### src/rtl/if_fetch_stage.sv
`default_nettype none
// ============================================================================
//  Module      : if_fetch_stage
//  Description : Instruction-fetch stage with the IF/ID pipeline register.
//                Holds the PC, picks the next PC from jr/jump/branch/sequential
//                targets, and keeps saturating stall and flush event counters.
//  Revision    : 1.0  initial release
// ============================================================================
module if_fetch_stage #(
    parameter logic [31:0] RESET_PC  = 32'h0000_0000,
    parameter int          CNT_WIDTH = 16
) (
    input  logic                 Clk,
    input  logic                 Rst_n,
    input  logic                 PCWrite,
    input  logic                 IF_ID_Write,
    input  logic                 IF_ID_flush,
    input  logic                 branch_taken,
    input  logic [31:0]          branch_target,
    input  logic                 jump,
    input  logic [31:0]          jump_target,
    input  logic                 jumpReg,
    input  logic [31:0]          jr_target,
    output logic [31:0]          imem_addr,
    input  logic [31:0]          imem_rdata,
    output logic [31:0]          IF_ID_Instruction,
    output logic [31:0]          IF_ID_PCPlus4,
    output logic                 IF_ID_valid,
    output logic [CNT_WIDTH-1:0] stall_count,
    output logic [CNT_WIDTH-1:0] flush_count
);

    localparam logic [31:0]          C_NOP     = 32'h0000_0000;
    localparam logic [CNT_WIDTH-1:0] C_CNT_ONE = {{(CNT_WIDTH-1){1'b0}}, 1'b1};
    localparam logic [CNT_WIDTH-1:0] C_CNT_MAX = {CNT_WIDTH{1'b1}};

    logic [31:0]          pc_q, pc_d;
    logic [31:0]          pc_plus4;
    logic [31:0]          instr_q, instr_d;
    logic [31:0]          pcp4_q, pcp4_d;
    logic                 valid_q, valid_d;
    logic [CNT_WIDTH-1:0] stall_q, stall_d;
    logic [CNT_WIDTH-1:0] flush_q, flush_d;

    // Sequential PC wraps modulo 2^32 with no overflow indication.
    assign pc_plus4 = pc_q + 32'd4;

    // Next-PC select: jr beats jump beats branch beats sequential; a frozen PC
    // simply drops the redirect since the hazard unit re-presents it later.
    always_comb begin
        pc_d = pc_q;
        if (PCWrite) begin
            if (jumpReg)           pc_d = {jr_target[31:2], 2'b00};
            else if (jump)         pc_d = {jump_target[31:2], 2'b00};
            else if (branch_taken) pc_d = {branch_target[31:2], 2'b00};
            else                   pc_d = pc_plus4;
        end
    end

    // IF/ID next state: flush to a bubble overrides a normal load.
    always_comb begin
        instr_d = instr_q;
        pcp4_d  = pcp4_q;
        valid_d = valid_q;
        if (IF_ID_flush) begin
            instr_d = C_NOP;
            pcp4_d  = 32'h0000_0000;
            valid_d = 1'b0;
        end else if (IF_ID_Write) begin
            instr_d = imem_rdata;
            pcp4_d  = pc_plus4;
            valid_d = 1'b1;
        end
    end

    // Event counters stick at all-ones instead of wrapping.
    always_comb begin
        stall_d = stall_q;
        flush_d = flush_q;
        if (!PCWrite && !IF_ID_Write && (stall_q != C_CNT_MAX))
            stall_d = stall_q + C_CNT_ONE;
        if (IF_ID_flush && (flush_q != C_CNT_MAX))
            flush_d = flush_q + C_CNT_ONE;
    end

    // State registers, cleared asynchronously whenever reset is low.
    always_ff @(posedge Clk or negedge Rst_n) begin
        if (!Rst_n) begin
            pc_q    <= RESET_PC;
            instr_q <= C_NOP;
            pcp4_q  <= 32'h0000_0000;
            valid_q <= 1'b0;
            stall_q <= '0;
            flush_q <= '0;
        end else begin
            pc_q    <= pc_d;
            instr_q <= instr_d;
            pcp4_q  <= pcp4_d;
            valid_q <= valid_d;
            stall_q <= stall_d;
            flush_q <= flush_d;
        end
    end

    assign imem_addr         = pc_q;
    assign IF_ID_Instruction = instr_q;
    assign IF_ID_PCPlus4     = pcp4_q;
    assign IF_ID_valid       = valid_q;
    assign stall_count       = stall_q;
    assign flush_count       = flush_q;

endmodule
`default_nettype wire

### config.mk
export PLATFORM = asap7
export DESIGN_NAME = if_fetch_stage
export DESIGN_NICKNAME = d
export VERILOG_FILES = /design/src/rtl/if_fetch_stage.sv
export SDC_FILE = /design/constraint.sdc
export NUM_CORES = 1
export LEC_CHECK = 0
export BUFFER_PORTS_ARGS = -buffer_cell BUFx3_ASAP7_75t_R
export CORE_MARGIN = 1
export CORE_UTILIZATION = 40
export CORNER = WC
export DETAILED_ROUTE_END_ITERATION = 6
export GPL_TIMING_DRIVEN = 0
export HOLD_SLACK_MARGIN = 12.0
export PLACE_DENSITY = 0.73
export SLEW_MARGIN = 20
export SYNTH_ARGS = -nofsm -noshare
export SYNTH_HDL_FRONTEND = slang
export SYNTH_SLANG_ARGS = --single-unit
### constraint.sdc
# times in ps, capacitances in fF
create_clock -name Clk -period 570 [get_ports Clk]
set_input_delay 28.5 -clock Clk [delete_from_list [all_inputs] [get_ports Clk]]
set_output_delay 28.5 -clock Clk [all_outputs]
set_load 10 [all_outputs]
### asap7_excerpts/config.mk
# From asap7/config.mk (excerpt)
# A value set with ?= is a default, which the design's own settings replace.
export DONT_USE_CELLS          = *x1p*_ASAP7* *xp*_ASAP7*
export DONT_USE_CELLS          += SDF* ICG*
export MIN_ROUTING_LAYER       ?= M2
export MIN_CLK_ROUTING_LAYER   ?= M4
export MAX_ROUTING_LAYER       ?= M7
### asap7_excerpts/tech.lef
# From asap7/lef/asap7_tech_1x_201209.lef (excerpt)
LAYER M2
  TYPE ROUTING ;
  DIRECTION HORIZONTAL ;
  WIDTH 0.018 ;
  PITCH 0.045 0.036 ;
END M2
LAYER M3
  TYPE ROUTING ;
  DIRECTION VERTICAL ;
  PITCH 0.036 ;
  WIDTH 0.018 ;
END M3
LAYER M4
  TYPE ROUTING ;
  DIRECTION HORIZONTAL ;
  PITCH 0.048 ;
  WIDTH 0.024 ;
END M4
LAYER M5
  TYPE ROUTING ;
  DIRECTION VERTICAL ;
  PITCH 0.048 ;
  WIDTH 0.024 ;
END M5
LAYER M6
  TYPE ROUTING ;
  DIRECTION HORIZONTAL ;
  PITCH 0.064 ;
  WIDTH 0.032 ;
END M6
LAYER M7
  TYPE ROUTING ;
  DIRECTION VERTICAL ;
  PITCH 0.064 ;
  WIDTH 0.032 ;
  TYPE ROUTING ;
  DIRECTION VERTICAL ;
END M7
# From asap7/lef/asap7sc7p5t_28_R_1x_220121a.lef (excerpt)
SITE asap7sc7p5t
  CLASS CORE ;
  SIZE 0.054 BY 0.270 ;
END asap7sc7p5t
### asap7_excerpts/setRC.tcl
# From asap7/setRC.tcl (excerpt)
# Resistance in kohm and capacitance in fF, per um of wire. Final timing uses extracted values instead.
set_layer_rc -layer M2 -resistance 4.62311E-02 -capacitance 1.84542E-01
set_layer_rc -layer M3 -resistance 3.63251E-02 -capacitance 1.53955E-01
set_layer_rc -layer M4 -resistance 2.03083E-02 -capacitance 1.89434E-01
set_layer_rc -layer M5 -resistance 1.93005E-02 -capacitance 1.71593E-01
set_layer_rc -layer M6 -resistance 1.18619E-02 -capacitance 1.76146E-01
set_layer_rc -layer M7 -resistance 1.25311E-02 -capacitance 1.47030E-01
set_wire_rc -signal -resistance 3.23151E-02 -capacitance 1.73323E-01
set_wire_rc -clock -resistance 5.13971E-02 -capacitance 1.44549E-01
### asap7_excerpts/cells.lib
/* Excerpt of the cell library that the flow read, with its values unchanged. It holds, for a
   selection of cell families, the type with the most total area after synthesis of the first run.
   It also covers part of the worst setup path after layout of the first run. Some of that path's
   arcs have their delay table, with only the index points near the path's slews and loads. Units
   and nominal conditions, the same in each file, are given once. Everything else is left out. */
/* asap7/lib/NLDM/asap7sc7p5t_INVBUF_RVT_SS_nldm_220122.lib.gz */
library (asap7sc7p5t_INVBUF_RVT_SS_nldm_211120) {
  delay_model : table_lookup;
  capacitive_load_unit (1,ff);
  leakage_power_unit : "1pW";
  time_unit : "1ps";
  voltage_unit : "1V";
  input_threshold_pct_fall : 50;
  input_threshold_pct_rise : 50;
  nom_temperature : 100;
  nom_voltage : 0.63;
  output_threshold_pct_fall : 50;
  output_threshold_pct_rise : 50;
  slew_lower_threshold_pct_fall : 10;
  slew_lower_threshold_pct_rise : 10;
  slew_upper_threshold_pct_fall : 90;
  slew_upper_threshold_pct_rise : 90;
  operating_conditions (PVT_0P63V_100C) {
    process : 1;
    temperature : 100;
    voltage : 0.63;
  }
  lu_table_template (delay_template_7x7_x1) {
    variable_1 : input_net_transition;
    variable_2 : total_output_net_capacitance;
  }
  cell (BUFx2_ASAP7_75t_R) {
    area : 0.0729;
    leakage_power () {
      value : 1885.9;
    }
    pin (Y) {
      direction : output;
      function : "A";
      max_capacitance : 92.16;
    }
    pin (A) {
      direction : input;
      capacitance : 0.5065;
    }
  }
  cell (BUFx4f_ASAP7_75t_R) {
    area : 0.11664;
    pin (Y) {
      direction : output;
      function : "A";
      max_capacitance : 184.32;
      timing () {
        related_pin : "A";
        timing_sense : positive_unate;
        timing_type : combinational;
        cell_fall (delay_template_7x7_x1) {
          index_1 ("20, 40, 80");
          index_2 ("2.88, 5.76, 11.52, 23.04");
          values ( \
            "31.4615, 36.0107, 43.8242, 58.2815", \
            "38.3985, 42.9951, 50.8029, 65.0973", \
            "48.8847, 53.7715, 61.8424, 76.4233" \
          );
        }
      }
    }
    pin (A) {
      direction : input;
      capacitance : 0.948612;
    }
  }
  cell (INVx1_ASAP7_75t_R) {
    area : 0.04374;
    leakage_power () {
      value : 707.158;
    }
    pin (Y) {
      direction : output;
      function : "!A";
      max_capacitance : 46.08;
    }
    pin (A) {
      direction : input;
      capacitance : 0.578766;
    }
  }
}
/* asap7/lib/NLDM/asap7sc7p5t_OA_RVT_SS_nldm_211120.lib.gz */
library (asap7sc7p5t_OA_RVT_SS_nldm_211120) {
  lu_table_template (delay_template_7x7_x1) {
    variable_1 : input_net_transition;
    variable_2 : total_output_net_capacitance;
  }
  cell (OA211x2_ASAP7_75t_R) {
    area : 0.11664;
    leakage_power () {
      value : 2244.72;
    }
    pin (Y) {
      direction : output;
      function : "(A1 * B * C) + (A2 * B * C)";
      max_capacitance : 92.16;
      timing () {
        related_pin : "A1";
        timing_sense : positive_unate;
        timing_type : combinational;
        cell_rise (delay_template_7x7_x1) {
          index_1 ("20, 40");
          index_2 ("1.44, 2.88");
          values ( \
            "42.1827, 48.7102", \
            "48.538, 54.9962" \
          );
        }
      }
    }
    pin (A1) {
      direction : input;
      capacitance : 0.452518;
    }
    pin (A2) {
      direction : input;
      capacitance : 0.481403;
    }
    pin (B) {
      direction : input;
      capacitance : 0.364942;
    }
    pin (C) {
      direction : input;
      capacitance : 0.375156;
    }
  }
  cell (OAI21x1_ASAP7_75t_R) {
    area : 0.11664;
    pin (Y) {
      direction : output;
      function : "(!A1 * !A2) + (!B)";
      max_capacitance : 46.08;
      timing () {
        related_pin : "A1";
        timing_sense : negative_unate;
        timing_type : combinational;
        cell_rise (delay_template_7x7_x1) {
          index_1 ("10, 20, 40");
          index_2 ("0.72, 1.44");
          values ( \
            "16.5229, 21.1769", \
            "19.5484, 24.2141", \
            "24.8917, 30.4295" \
          );
        }
      }
    }
    pin (A1) {
      direction : input;
      capacitance : 1.02824;
    }
    pin (A2) {
      direction : input;
      capacitance : 0.874367;
    }
    pin (B) {
      direction : input;
      capacitance : 1.16756;
    }
  }
}
/* asap7/lib/NLDM/asap7sc7p5t_SEQ_RVT_SS_nldm_220123.lib */
library (asap7sc7p5t_SEQ_RVT_SS_nldm_220123) {
  lu_table_template (delay_template_7x7) {
    variable_1 : input_net_transition;
    variable_2 : total_output_net_capacitance;
  }
  cell (DFFASRHQNx1_ASAP7_75t_R) {
    area : 0.37908;
    leakage_power () {
      value : 4004.39;
    }
    pin (QN) {
      direction : output;
      function : "IQN";
      max_capacitance : 46.08;
      timing () {
        related_pin : "CLK";
        timing_sense : non_unate;
        timing_type : rising_edge;
        cell_fall (delay_template_7x7) {
          index_1 ("10, 20, 40, 80");
          index_2 ("0.72, 1.44, 2.88");
          values ( \
            "82.1774, 91.5516, 105.75", \
            "85.879, 95.2297, 109.433", \
            "92.7843, 102.134, 116.347", \
            "103.8, 113.186, 127.4" \
          );
        }
      }
    }
    pin (CLK) {
      direction : input;
      capacitance : 0.433982;
    }
    pin (D) {
      direction : input;
      capacitance : 0.527811;
    }
    pin (RESETN) {
      direction : input;
      capacitance : 0.704025;
    }
    pin (SETN) {
      direction : input;
      capacitance : 1.02641;
    }
    ff (IQN,IQNN) {
      clear : "!SETN";
      clocked_on : "CLK";
      next_state : "!D";
      preset : "!RESETN";
    }
  }
}
/* asap7/lib/NLDM/asap7sc7p5t_SIMPLE_RVT_SS_nldm_211120.lib.gz */
library (asap7sc7p5t_SIMPLE_RVT_SS_nldm_211120) {
  lu_table_template (delay_template_7x7_x1) {
    variable_1 : input_net_transition;
    variable_2 : total_output_net_capacitance;
  }
  cell (AND3x1_ASAP7_75t_R) {
    area : 0.08748;
    pin (Y) {
      direction : output;
      function : "(A * B * C)";
      max_capacitance : 46.08;
      timing () {
        related_pin : "A";
        timing_sense : positive_unate;
        timing_type : combinational;
        cell_rise (delay_template_7x7_x1) {
          index_1 ("20, 40");
          index_2 ("0.72, 1.44, 2.88");
          values ( \
            "36.3848, 42.2546, 52.4902", \
            "42.2451, 48.0964, 58.3239" \
          );
        }
      }
    }
    pin (A) {
      direction : input;
      capacitance : 0.548668;
    }
    pin (B) {
      direction : input;
      capacitance : 0.511133;
    }
    pin (C) {
      direction : input;
      capacitance : 0.510343;
    }
  }
  cell (NAND2x1_ASAP7_75t_R) {
    area : 0.08748;
    leakage_power () {
      value : 1019.9;
    }
    pin (Y) {
      direction : output;
      function : "(!A) + (!B)";
      max_capacitance : 46.08;
    }
    pin (A) {
      direction : input;
      capacitance : 0.924899;
    }
    pin (B) {
      direction : input;
      capacitance : 0.924444;
    }
  }
  cell (OR4x1_ASAP7_75t_R) {
    area : 0.10206;
    pin (Y) {
      direction : output;
      function : "(A) + (B) + (C) + (D)";
      max_capacitance : 46.08;
      timing () {
        related_pin : "B";
        timing_sense : positive_unate;
        timing_type : combinational;
        cell_fall (delay_template_7x7_x1) {
          index_1 ("40, 80");
          index_2 ("0.72, 1.44, 2.88");
          values ( \
            "60.2463, 66.5584, 76.6712", \
            "68.0551, 74.5163, 84.7357" \
          );
        }
      }
    }
    pin (A) {
      direction : input;
      capacitance : 0.553988;
    }
    pin (B) {
      direction : input;
      capacitance : 0.50988;
    }
    pin (C) {
      direction : input;
      capacitance : 0.505853;
    }
    pin (D) {
      direction : input;
      capacitance : 0.524946;
    }
  }
}
Word-level counts from Yosys, hierarchy flattened
Cells that the tools add are included.

word-level totals
  flip-flop bits (word level) = 129
  memories kept = 0
  memory bits (writable) = 0
  word-level logic and storage cells = 26
  ROM bits = 0
  input bits = 136
  latch bits = 0
  output and inout port bits = 129

cells by class
  multipliers = 0
  divide/modulo/power cells = 0
  add/sub/neg operators = 3
  shift operators = 0
  reduce and logical (&&, ||, !) cells = 6
  mux-type cells = 9
  eq/ne operators = 2
  order comparisons = 0
  bitwise gates (word level) = 0

operators with widths
  cell                     number
  $mux W32                 7
  $add A16 B1 Y16 const B  2
  $add A32 B3 Y32 const B  1
  $ne A16 B16 Y1 const B   2
  $logic_and A1 B1 Y1      3
  $logic_not A1 Y1         2
  $mux W1                  2
  $reduce_bool A2 Y1       1

Depth between registers and ports, before layout
Gate-level depths: netlist of the first run.

  depth in word-level cells = 4
  mapped depth = 9
  gate-level depth less buffers = 5

Least setup slack after synthesis of the first run
No wires, ideal clock.

  kind = register -> register
  start point = reg flush_q[1] (netlist: flush_count[1])
  end point = reg flush_q[13] (netlist: flush_count[13])
  data arrival time = 474.8 ps
  required time = 534.6 ps
  library setup time = 35.4 ps
  path slack = 59.8 ps
  clock period less this slack = 510.2 ps
  buffers on the path = 0
  cell stages (with the launch flop) = 6
  path through = DFFASRHQNx1 -> OR3x1 -> OR5x1 -> OR4x1 -> OR5x1 -> XNOR2x2

between the ends
  cells in the longest elaborated chain, start to end = 2
  elaborated cells on any way between the ends = 3
  classes of those cells = add/sub: 1; eq/ne: 1; reduce/logical: 1

ends and longest elaborated chain
  what                                                                     line  source
  from (decl)                                                              43    logic [CNT_WIDTH-1:0] flush_q, flush_d;
  from (signal assigned)                                                   101   flush_q <= flush_d;
  parallel branches: the longest is 2 deep, another holds $add A16 B1 Y16  n/a

Parallel ways; which one is timed is not known.
A chain may end at the register's enable or synchronous reset.

Worst setup path in the final report of the first run
  start point = reg pc_q[2] (netlist: imem_addr[2])
  end point = reg pc_q[28] (netlist: imem_addr[28])

between the ends
  cells in the longest elaborated chain, start to end = 4

ends and longest elaborated chain
  what                    line  source
  from (decl)             37    logic [31:0] pc_q, pc_d;
  from (signal assigned)  96    pc_q <= pc_d;
  $add A32 B3 Y32         46    assign pc_plus4 = pc_q + 32'd4;
  $mux W32                55    else if (branch_taken) pc_d = {branch_target[31:2], 2'b00};
  $mux W32                54    else if (jump) pc_d = {jump_target[31:2], 2'b00};
  $mux W32                53    if (jumpReg) pc_d = {jr_target[31:2], 2'b00};

No other way between the ends.

Cells and area after synthesis of the first run, for the excerpt's cell types
instances and area
  cell                           number  area (um^2)
  DFFASRHQNx1                    126     47.764
  BUFx2                          118     8.602
  OA211x2                        60      6.998
  INVx1                          138     6.036
  NAND2x1                        66      5.774
  OAI21x1                        26      3.033
  OR4x1                          27      2.756
  AND3x1                         7       0.612
  types not in the excerpt (25)  278     32.324
  all cells                      846     113.899

Slew, load and delay along the final worst setup path of the first run
With extracted wires. A load is pins plus wire; the timer also models wire resistance, so a delay can differ from the table's value at that load.

start of the path
  kind = register -> register
  launch clock arrival = 123.1 ps

arc by arc
  cell         pins     transitions  wire delay to the input (ps)  input transition (ps)  load (fF)  arc delay (ps)  arrival at the output (ps)
  DFFASRHQNx1  CLK->QN  rise->fall   0.0                           23.4                   0.76       87.5            210.6
  BUFx3        A->Y     fall->fall   0.1                           34.8                   6.40       44.9            255.6
  OR5x1        B->Y     fall->fall   0.8                           30.2                   3.11       87.4            343.8
  OR4x1        B->Y     fall->fall   0.6                           52.7                   2.85       78.7            423.1
  BUFx3        A->Y     fall->fall   0.5                           45.3                   9.02       52.9            476.5
  BUFx4f       A->Y     fall->fall   0.5                           39.2                   11.15      49.2            526.3
  OAI21x1      A1->Y    fall->rise   0.8                           37.2                   0.61       23.3            550.3
  AND3x1       A->Y     rise->rise   0.0                           32.1                   0.97       41.9            592.3
  OA211x2      A1->Y    rise->rise   0.2                           23.6                   0.61       39.6            632.0
  BUFx2        A->Y     rise->rise   0.0                           16.6                   0.61       25.6            657.7

end of the path
  data arrival time = 657.7 ps
  required time = 667.1 ps
  path slack = 9.4 ps

==> results of run 1 <==
-- per-layer routing --
layer	part of all wire [%]	GRT usage, %
M5	4.9	3.784
M6	0	0
M4	13	3.858
M7	0	0
M3	48	23.03
M2	34	25.29
-- metrics by stage --
step,hold WS (ps),cell area (um^2),std cells,worst slack (ps)
floorplan,0.2522,119.4,972,59.76
global placement,69.06,145.3,1351,6.926
detailed placement,44.50,146.3,1353,5.945
CTS,12.10,164.4,1561,2.739
global route,12.26,165.1,1569,4.893
finish,15.72,165.1,1569,9.372
-- where the power goes --
group          internal [mW]  switching (mW)  total [mW]
combinational          0.134           0.199       0.334
clock                  0.118          0.0977       0.216
sequential             0.195          0.0257       0.221
-- synthesized netlist by cell type (all sizes together) --
cell	n	share of area (%)
NOR3	5	0.70
OA211	60	6.1
AOI221	3	0.54
OA22	3	0.38
AOI211	3	0.46
AND2	16	1.2
AO221	10	1.3
TIELO	1	0.038
OAI22	4	0.51
OR2	19	1.5
NAND2	66	5.1
AND3	7	0.54
OR3	45	3.5
NOR2	21	1.6
OA21	26	2.3
AO21	21	1.6
XNOR2	29	4.1
DFFASRHQN	126	42
OR5	9	0.92
OAI21	26	2.7
AO22	13	1.5
BUF	123	7.9
AO31	10	2.0
AOI21	9	0.92
INV	138	5.3
TIEHI	1	0.038
AO32	20	2.0
AND4	2	0.18
OR4	27	2.4
OA31	3	0.58
-- critical path: cells and delay by family, from the launching register on --
kind	cells	cell delay, ps
buffers and inverters	4	173
AOI/OAI and AO/OA	2	63
DFF	1	88
and+or+nand+nor	3	208
-- placed cells by master, fill, tap and decap left out, types with 4 or more instances in the layout --
| master | instances |
|---|---|
| BUFx2 | 301 |
| BUFx3 | 258 |
| INVx1 | 138 |
| DFFASRHQNx1 | 126 |
| TIEHIx1 | 126 |
| NAND2x1 | 66 |
| OA211x2 | 60 |
| OR3x1 | 45 |
| OR4x1 | 27 |
| OAI21x1 | 26 |
| XNOR2x2 | 26 |
| OA21x2 | 26 |
| NOR2x1 | 21 |
| AO21x1 | 21 |
| AO32x1 | 20 |
| OR2x2 | 19 |
| BUFx10 | 17 |
| AND2x2 | 16 |
| AO22x1 | 11 |
| AO31x2 | 10 |
| AO221x1 | 10 |
| OR5x1 | 9 |
| AOI21x1 | 9 |
| AND3x1 | 7 |
| NOR3x1 | 5 |
| OAI22x1 | 4 |
| INVx6 | 4 |
-- cell families after synthesis --
group | share of synthesized area [%]
buffers and inverters | 13.24
AND/OR/NAND/NOR | 17.59
AO/OA/AOI/OAI | 23.04
flip-flops | 41.94
XOR/XNOR | 4.122
other | 0.07680
-- repair_timing --
action | 4_1_cts | 5_1_grt
hold endpoints to repair | 197 | 0
setup endpoints to repair | 0 | 1
hold buffers | 176 | 0
setup buffers | 0 | 8
-- state kept, by name, summed over array words and instances, names as in the netlist --
signal and cells:
flush_count 16, IF_ID_Instruction 32, IF_ID_valid 1, stall_count 16, imem_addr 30, IF_ID_PCPlus4 31
-- cell type report --
type	instances	area, um^2	area share, %
clock inverter	13	1.502	0.9098
tie	128	5.599	3.392
clock buffer	19	3.747	2.270
multi-input combinational	457	50.97	30.88
tap	124	3.616	2.191
sequential	126	47.76	28.94
buffer	123	9.069	5.494
inverter	138	6.036	3.657
timing repair buffer	441	36.76	22.27
-- final timing paths --
path / startpoint / slack, ps / depth (start not counted) / endpoint
worst max-delay path: imem_addr[2] / 9 / 9 / imem_addr[28]
worst min-delay path: jr_target[23] / 16 / 6 / imem_addr[23]
worst max register to register: imem_addr[2] / 9 / 9 / imem_addr[28]
worst min register to register: IF_ID_PCPlus4[17] / 83 / 1 / IF_ID_PCPlus4[17]
max in group asynchronous: Rst_n / 409 / 7 / imem_addr[10]
min in group asynchronous: Rst_n / 24 / 6 / IF_ID_Instruction[12]
==> flow_metrics.tcl, run 1 <==
set metrics [dict create \
    wl_m2_um 1162 \
    finalSetupViolCount 0 \
    yosysWarningCount 1 \
    tritoncts "built" \
    postSynthCellCount 846 \
    drtIter0Drc 294 \
    max_freq_mhz 1784 \
    max_cap_viol_count 0 \
    cts_max_path_buffers 2 \
    worstPathArrival_ps 658 \
    hold_class "input port to flop" \
    drt-total-wl_um 3397 \
    period_needed_ps 560.6 \
    path_cells "BUFx3 > OR5x1 > OR4x1 > BUFx3 > BUFx4f > OAI21x1 > AND3x1 > OA211x2 > BUFx2" \
    grt_pass1_wl_um 5149 \
    crit_fanout 10 \
    synth_area_um2 113.9 \
    post-route-util_pct 58.52 \
    cp_slowest_cell "DFFASRHQNx1" \
    p_per_area_nw_per_um2 4672 \
    fill_cells 1507 \
    drc 0 \
    finalMaxSlewViolations 0 \
    total_power_mw 0.7711 \
    drive_gt1_share_pct 52.66 \
    slew_headroom_pct 56.74 \
    skew_ps 8.936 \
    cp-end-kind "flop" \
    rsz0062_at_grt "no" \
    track_usage_pct 11.42 \
    numCtsBuffers 17 \
    cts_root_buf "BUFx4" \
    grt_max_degree 47 \
    dp_hpwl_um 2521 \
    wire_per_inst_um 2.165 \
    hold_viol 0 \
    fp-row-count 62 \
    yosys_register_bits 126 \
    htreeDepth 4 \
    min_period_over_period_pct 98.36 \
    synth.distinct_cells 33 \
    routabilityCongestion 0.5799 \
    core-area_um2 282.0 \
    cts_num_sinks 126 \
    clk_pin_slew_ps 23 \
    yosysSeqAreaShare_pct 41.94 \
    status "completed" \
    routed-wl-m4_um 434 \
    cp_common_cell "BUFx3" \
    dieArea_um2 356.2 \
    fin_tns_setup_ps 0 \
    route.m3.wl_um 1631 \
    clock_latency_ps 125 \
    grt_pass1_vias 9869 \
    p_leak_nw 1731 \
    via_count 10580 \
    critPathMaxStageDelay_ps 88 \
    peakVddDrop_mv 1.824 \
    nNetsFinal 1568 \
    cp.required_ps 667 \
    grt-ovfl-total 0 \
    io_buffers 255 \
    start_kind "flop" \
    worst_slew_pin_slew_ps 138.4 \
    firstDrtPassIters 6 \
    diodes 0 \
    syn_area_per_cell_um2 0.1346 \
    drt.antenna.violating_nets 0 \
    worst-setup-path-type "flop to flop" \
    vias_per_cell 6.743 \
    fp.dieH_um 18.87 \
    die_w_um 18.87 \
    start_util_pct 40.38 \
    area_growth_pct 44.92 \
    num_io_pins 265 \
]
(Power assumes the default switching activity.)
==> run 2, diff against run 1 <==
--- a/config.mk
+++ b/config.mk
@@ -7,12 +7,12 @@
 export LEC_CHECK = 0
 export BUFFER_PORTS_ARGS = -buffer_cell BUFx3_ASAP7_75t_R
 export CORE_MARGIN = 1
-export CORE_UTILIZATION = 40
+export CORE_UTILIZATION = 54
 export CORNER = WC
 export DETAILED_ROUTE_END_ITERATION = 6
 export GPL_TIMING_DRIVEN = 0
 export HOLD_SLACK_MARGIN = 12.0
-export PLACE_DENSITY = 0.73
+export PLACE_DENSITY = 0.91
 export SLEW_MARGIN = 20
 export SYNTH_ARGS = -nofsm -noshare
 export SYNTH_HDL_FRONTEND = slang
==> run 2 against run 1 <==
  * Non-clock buffer count did not move
  * Critical endpoint is now imem_addr[14]
  * Clock skew rose by 0.73 ps
  * Via count rose by 3.6%
  * Maximum frequency fell by 1.4%
  * Die area fell by 23%
  * Critical path type unchanged
  * Setup slack got worse by 8.0 ps
  * Sequential share of layout area barely moved
==> flow_metrics.tcl, run 2 (synthesized netlist as in run 1, its figures left out) <==
set metrics [dict create \
    via_count 10970 \
    finalMaxSlewViolations 0 \
    fp-row-count 53 \
    min_period_over_period_pct 99.75 \
    worstHoldStart "jump_target[15]" \
    dieArea_um2 273.0 \
    firstDrtPassIters 4 \
    peakVddDrop_mv 3.232 \
    io_buffers 255 \
    layout_common_cells "302 x BUFx2, 259 x BUFx3, 138 x INVx1" \
    cp.required_ps 684 \
    grt-ovfl-total 0 \
    start_util_pct 55.00 \
    core-area_um2 207.1 \
    drive_gt1_share_pct 52.66 \
    whs_path_depth 5 \
    max_freq_mhz 1759 \
    max_cap_viol_count 0 \
    drc 0 \
    track_usage_pct 15.59 \
    die_w_um 16.52 \
    routabilityCongestion 0.6077 \
    period_needed_ps 568.6 \
    status "completed" \
    nNetsFinal 1568 \
    fp.dieH_um 16.52 \
    holdWs_ps 13.83 \
    worst-setup-path-type "flop to flop" \
    grt_pass1_wl_um 5286 \
    fin_tns_setup_ps 0 \
    grt_pass1_vias 10400 \
    num_io_pins 265 \
    grt_max_degree 60 \
    multiInputGateArea_um2 50.97 \
    worstReg2RegStart "imem_addr[10]" \
    hold_viol 0 \
    dp_hpwl_um 2384 \
    area_growth_pct 44.70 \
    fill_cells 872 \
    drt-total-wl_um 3524 \
    tritoncts "built" \
    final_common_cell "BUFx2" \
    crit_fanout 10 \
    worst_slew_pin_slew_ps 157.9 \
    rsz0062_at_grt "no" \
    skew_ps 9.669 \
    largest_reg_flops 32 \
    htreeDepth 4 \
    cts_root_buf "BUFx4" \
    hold_class "input port to flop" \
    hold_path_end "imem_addr[15]" \
    cts_max_path_buffers 2 \
    reg2reg_depth 8 \
    seq_area_um2 47.76 \
    slew_headroom_pct 50.64 \
    clock_latency_ps 126 \
    start_kind "flop" \
    drtIter0Drc 263 \
    r2r_slack_ps 1 \
    p_per_area_nw_per_um2 4692 \
    cp-end-kind "flop" \
    cts_num_sinks 126 \
    finalSetupViolCount 0 \
    crit_start "imem_addr[10]" \
    reg2reg_to "imem_addr[14]" \
    wire_per_inst_um 2.272 \
    numCtsBuffers 17 \
    drt.antenna.violating_nets 0 \
    clk_pin_slew_ps 24 \
    vias_per_cell 7.070 \
    diodes 0 \
    worstPathArrival_ps 682 \
    p_leak_nw 1728 \
]
run 2: changes by cell type in the layout (fill, tap and decap cells not counted):
cell	delta
BUFx2	+1
BUFx3	+1
BUFx4f	-1
BUFx6f	-1
CKINVDCx5p33	+2
INVx3	+1
INVx4	-1
INVx5	+1
INVx6	-3
run 2: cell type report:
type | instances | share of cell area [%]
clock inverter | 13 | 1.141
timing repair buffer | 441 | 22.26
buffer | 123 | 5.485
sequential | 126 | 28.98
clock buffer | 19 | 2.274
inverter | 138 | 3.662
tie | 128 | 3.397
tap | 106 | 1.875
multi-input combinational | 457 | 30.93
run 2: repair_timing:
action,in CTS,in global routing
setup buffers,0,8
endpoints found under the hold margin,199,2
hold buffers,174,2
setup endpoints to repair,0,4
gates resized for setup,0,0
run 2: power breakdown:
part           switching, mW  internal (mW)  leakage, nW
Clock                 0.0971          0.118         98.0
Combinational          0.201          0.134         1340
Sequential            0.0264          0.195          288
Total                  0.325          0.447         1730
run 2: metrics by stage:
step / cell area [um^2] / cells / utilization (%) / setup slack [ps] / power [mW]
2_1_floorplan: 119.4 / 972 / - / 59.76 / 0.4512
3_3_place_gp: 144.8 / 1333 / 69.92 / 12.99 / 0.5305
3_5_place_dp: 145.8 / 1335 / 70.39 / 12.27 / 0.5352
4_1_cts: 164.1 / 1541 / 79.23 / 3.917 / 0.7655
5_1_grt: 164.8 / 1551 / 79.58 / 0.3576 / 0.7906
6_report: 164.8 / 1551 / 79.58 / 1.408 / 0.7733
run 2: how the worst max path moves through the flow:
stage               cells past startpoint  slack [ps]         endpoint
floorplan                               5          60  flush_count[13]
global placement                        8          13    imem_addr[28]
detailed placement                      8          12    imem_addr[28]
CTS                                     8           4    imem_addr[28]
global route                            9         0.4    imem_addr[28]
finish                                  8           1    imem_addr[14]
run 2: metal layers:
metal	up-vias	wire (um)	global-route usage, %
M3	1209	1770	33.07
M1	3841	-	-
M7	-	0	0
M4	213	582	6.390
M2	5702	969	31.52
M5	0	202	5.212
M6	0	0	0
run 2: critical path, stage by stage, from the launching register on:
cell	delay, ps
DFFASRHQNx1	126
OR4x1	90
OR4x1	80
BUFx3	51
BUFx3	55
XNOR2x1	46
AO21x1	37
AO22x1	40
BUFx2	30
==> run 3, diff against run 2 <==
--- a/config.mk
+++ b/config.mk
@@ -6,8 +6,10 @@
 export NUM_CORES = 1
 export LEC_CHECK = 0
 export BUFFER_PORTS_ARGS = -buffer_cell BUFx3_ASAP7_75t_R
+export CELL_PAD_IN_SITES_DETAIL_PLACEMENT = 2
+export CELL_PAD_IN_SITES_GLOBAL_PLACEMENT = 2
 export CORE_MARGIN = 1
-export CORE_UTILIZATION = 54
+export CORE_UTILIZATION = 34
 export CORNER = WC
 export DETAILED_ROUTE_END_ITERATION = 6
 export GPL_TIMING_DRIVEN = 0
==> run 3 against run 2 <==
  * The flow now finishes with violations (negative setup slack)
  * Sequential share of layout area shrank 0.27 points
  * Critical path depth rose by 1
  * Cell count up 2.7%
  * Wire length rose by 37%
  * Final area rose by 0.95%
  * Non-clock buffer count up 14
  * Power grew 2.0%
  * Maximum frequency shrank 1.5%
  * Clock skew increased by 0.25 ps
  * Critical path type unchanged
  * Largest cell class unchanged
==> flow_metrics.tcl, run 3 (synthesized netlist as in run 1, its figures left out) <==
set metrics [dict create \
    status "complete, but fails checks" \
    violations "negative setup slack" \
    numCtsBuffers 17 \
    io_buffers 255 \
    worst_slew_pin_slew_ps 143.2 \
    fin_tns_setup_ps -7.765 \
    power_frac_clock_pct 27.5 \
    start_kind "flop" \
    grt_pass1_wl_um 6739 \
    fp-row-count 67 \
    routabilityCongestion 0.5735 \
    drt-total-wl_um 4839 \
    p_leak_nw 1751 \
    place_inst 1363 \
    period_needed_ps 577.2 \
    cp.required_ps 662 \
    worstPathArrival_ps 669 \
    pwr-share-seq_pct 28.4 \
    power_frac_comb_pct 44.0 \
    min_period_over_period_pct 101.3 \
    num_io_pins 265 \
    max_cap_viol_count 0 \
    die_w_um 20.30 \
    stdcell_area_um2 166.4 \
    diodes 0 \
    seq_area_um2 47.76 \
    placed_area_um2 146.6 \
    reg2reg_to "imem_addr[29]" \
    setup_slack_ps -7.159 \
    vias_per_cell 7.068 \
    hold_class "input port to flop" \
    hold_viol 0 \
    clk_pin_slew_ps 23 \
    cp_slowest_cell "DFFASRHQNx1" \
    multiInputGateArea_um2 50.99 \
    cts_max_path_buffers 2 \
    firstDrtPassIters 4 \
    grt_max_degree 54 \
    finalSetupViolCount 2 \
    r2r_slack_ps -7 \
    total_power_mw 0.7887 \
    worstHoldStart "IF_ID_Write" \
    instances_no_fill 1593 \
    nNetsFinal 1582 \
    worst-setup-path-type "flop to flop" \
    switchingPower_mw 0.3335 \
    finalMaxSlewViolations 0 \
    drive_gt1_share_pct 53.19 \
    via_count 11260 \
    reg2reg_depth 9 \
    crit_cells 9 \
    grt-ovfl-total 0 \
    start_util_pct 34.50 \
    cts_root_buf "BUFx4" \
    slew_headroom_pct 55.24 \
    core-area_um2 330.2 \
    fill_cells 2269 \
    cp_common_cell "BUFx2" \
    crit_start "imem_addr[3]" \
    largest_reg_flops 32 \
    swShare_pct 42.29 \
    path_cells "BUFx3 > OR5x1 > OR4x1 > BUFx4f > OR3x1 > OAI21x1 > BUFx2 > AO22x1 > BUFx2" \
    drtIter0Drc 224 \
    max_freq_mhz 1733 \
    area_growth_pct 46.07 \
    drt.antenna.violating_nets 0 \
    critPathMaxStageDelay_ps 93 \
    final_common_cell "BUFx2" \
    wire_per_inst_um 3.038 \
    fp.dieH_um 20.30 \
    intPower_mw 0.4534 \
    grt_pass1_vias 11100 \
    critical-path-top-delay-family "simple AND/OR/NAND/NOR gates" \
    cts_num_sinks 126 \
    crit_end "imem_addr[29]" \
    p_per_area_nw_per_um2 4740 \
    clock_latency_ps 127 \
    layout_common_cells "315 x BUFx2, 256 x BUFx3, 138 x INVx1" \
    htreeDepth 4 \
    worstReg2RegStart "imem_addr[3]" \
    cp_num_buf_inv 4 \
    preCtsSetupSlack_ps -0.2310 \
    tritoncts "built" \
    crit_fanout 10 \
    drc 0 \
    cp-end-kind "flop" \
    peakVddDrop_mv 1.614 \
    dieArea_um2 412.2 \
    skew_ps 9.922 \
    dp_hpwl_um 2980 \
    track_usage_pct 13.49 \
]
run 3: cell count changes in the layout (fill, tap and decap cells not counted), sizes merged:
cell,change
INV,+1
BUF,+16
CKINVDC,-3
run 3: power by group through the flow:
stage,Clock (mW),Sequential [mW],Combinational [mW]
floorplan,0,0.221,0.230
global placement,0,0.225,0.310
detailed placement,0,0.227,0.315
CTS,0.217,0.223,0.336
global route,0.224,0.226,0.357
finish,0.217,0.224,0.347
run 3: repair_timing:
| action | 4_1_cts | 5_1_grt |
|---|---|---|
| hold buffers | 174 | 5 |
| resized for setup | 0 | 4 |
| endpoints found under the hold margin | 199 | 7 |
| pin swaps | 1 | 6 |
| setup buffers | 3 | 15 |
| endpoints found under the setup margin | 1 | 14 |
run 3: layout make-up:
cell class / instances / area share (%)
Inverter: 138 / 3.628
Buffer: 122 / 5.451
Tap cell: 134 / 2.349
Tie cell: 128 / 3.365
Clock inverter: 11 / 0.5959
Sequential cell: 126 / 28.71
Timing Repair Buffer: 456 / 22.84
Clock buffer: 21 / 2.419
Multi-Input combinational cell: 457 / 30.65
run 3: how the worst min path moves through the flow:
stage               cells past startpoint                    to  slack, ps
finish                                  4        stall_count[8]         16
global route                            5     IF_ID_PCPlus4[23]         13
CTS                                     6         imem_addr[22]         12
detailed placement                      1      IF_ID_PCPlus4[1]         44
global placement                        3         imem_addr[17]         70
floorplan                               0  IF_ID_Instruction[0]        0.3
run 3: through the flow:
stage          hold slack (ps)  utilization [%]
6_report                 15.84            50.39
5_1_grt                  13.35            50.39
4_1_cts                  12.42            49.83
3_5_place_dp             44.05            44.40
3_3_place_gp             69.52            44.10
2_1_floorplan           0.2522                -
run 3: routing by layer:
| layer | wire (um) | vias up | GRT usage (%) |
|---|---|---|---|
| M7 | 0 | - | 0 |
| M5 | 342 | 2 | 4.904 |
| M2 | 1532 | 6285 | 26.78 |
| M3 | 2495 | 860 | 29.92 |
| M4 | 469 | 243 | 3.789 |
| M1 | - | 3869 | - |
| M6 | 0 | 0 | 0 |
run 3: worst min-delay path: cells and delay by family:
| family | cells | cell delay (ps) |
|---|---|---|
| simple gates | 1 | 44 |
| buf+inv | 2 | 60 |
| compound gates | 1 | 29 |
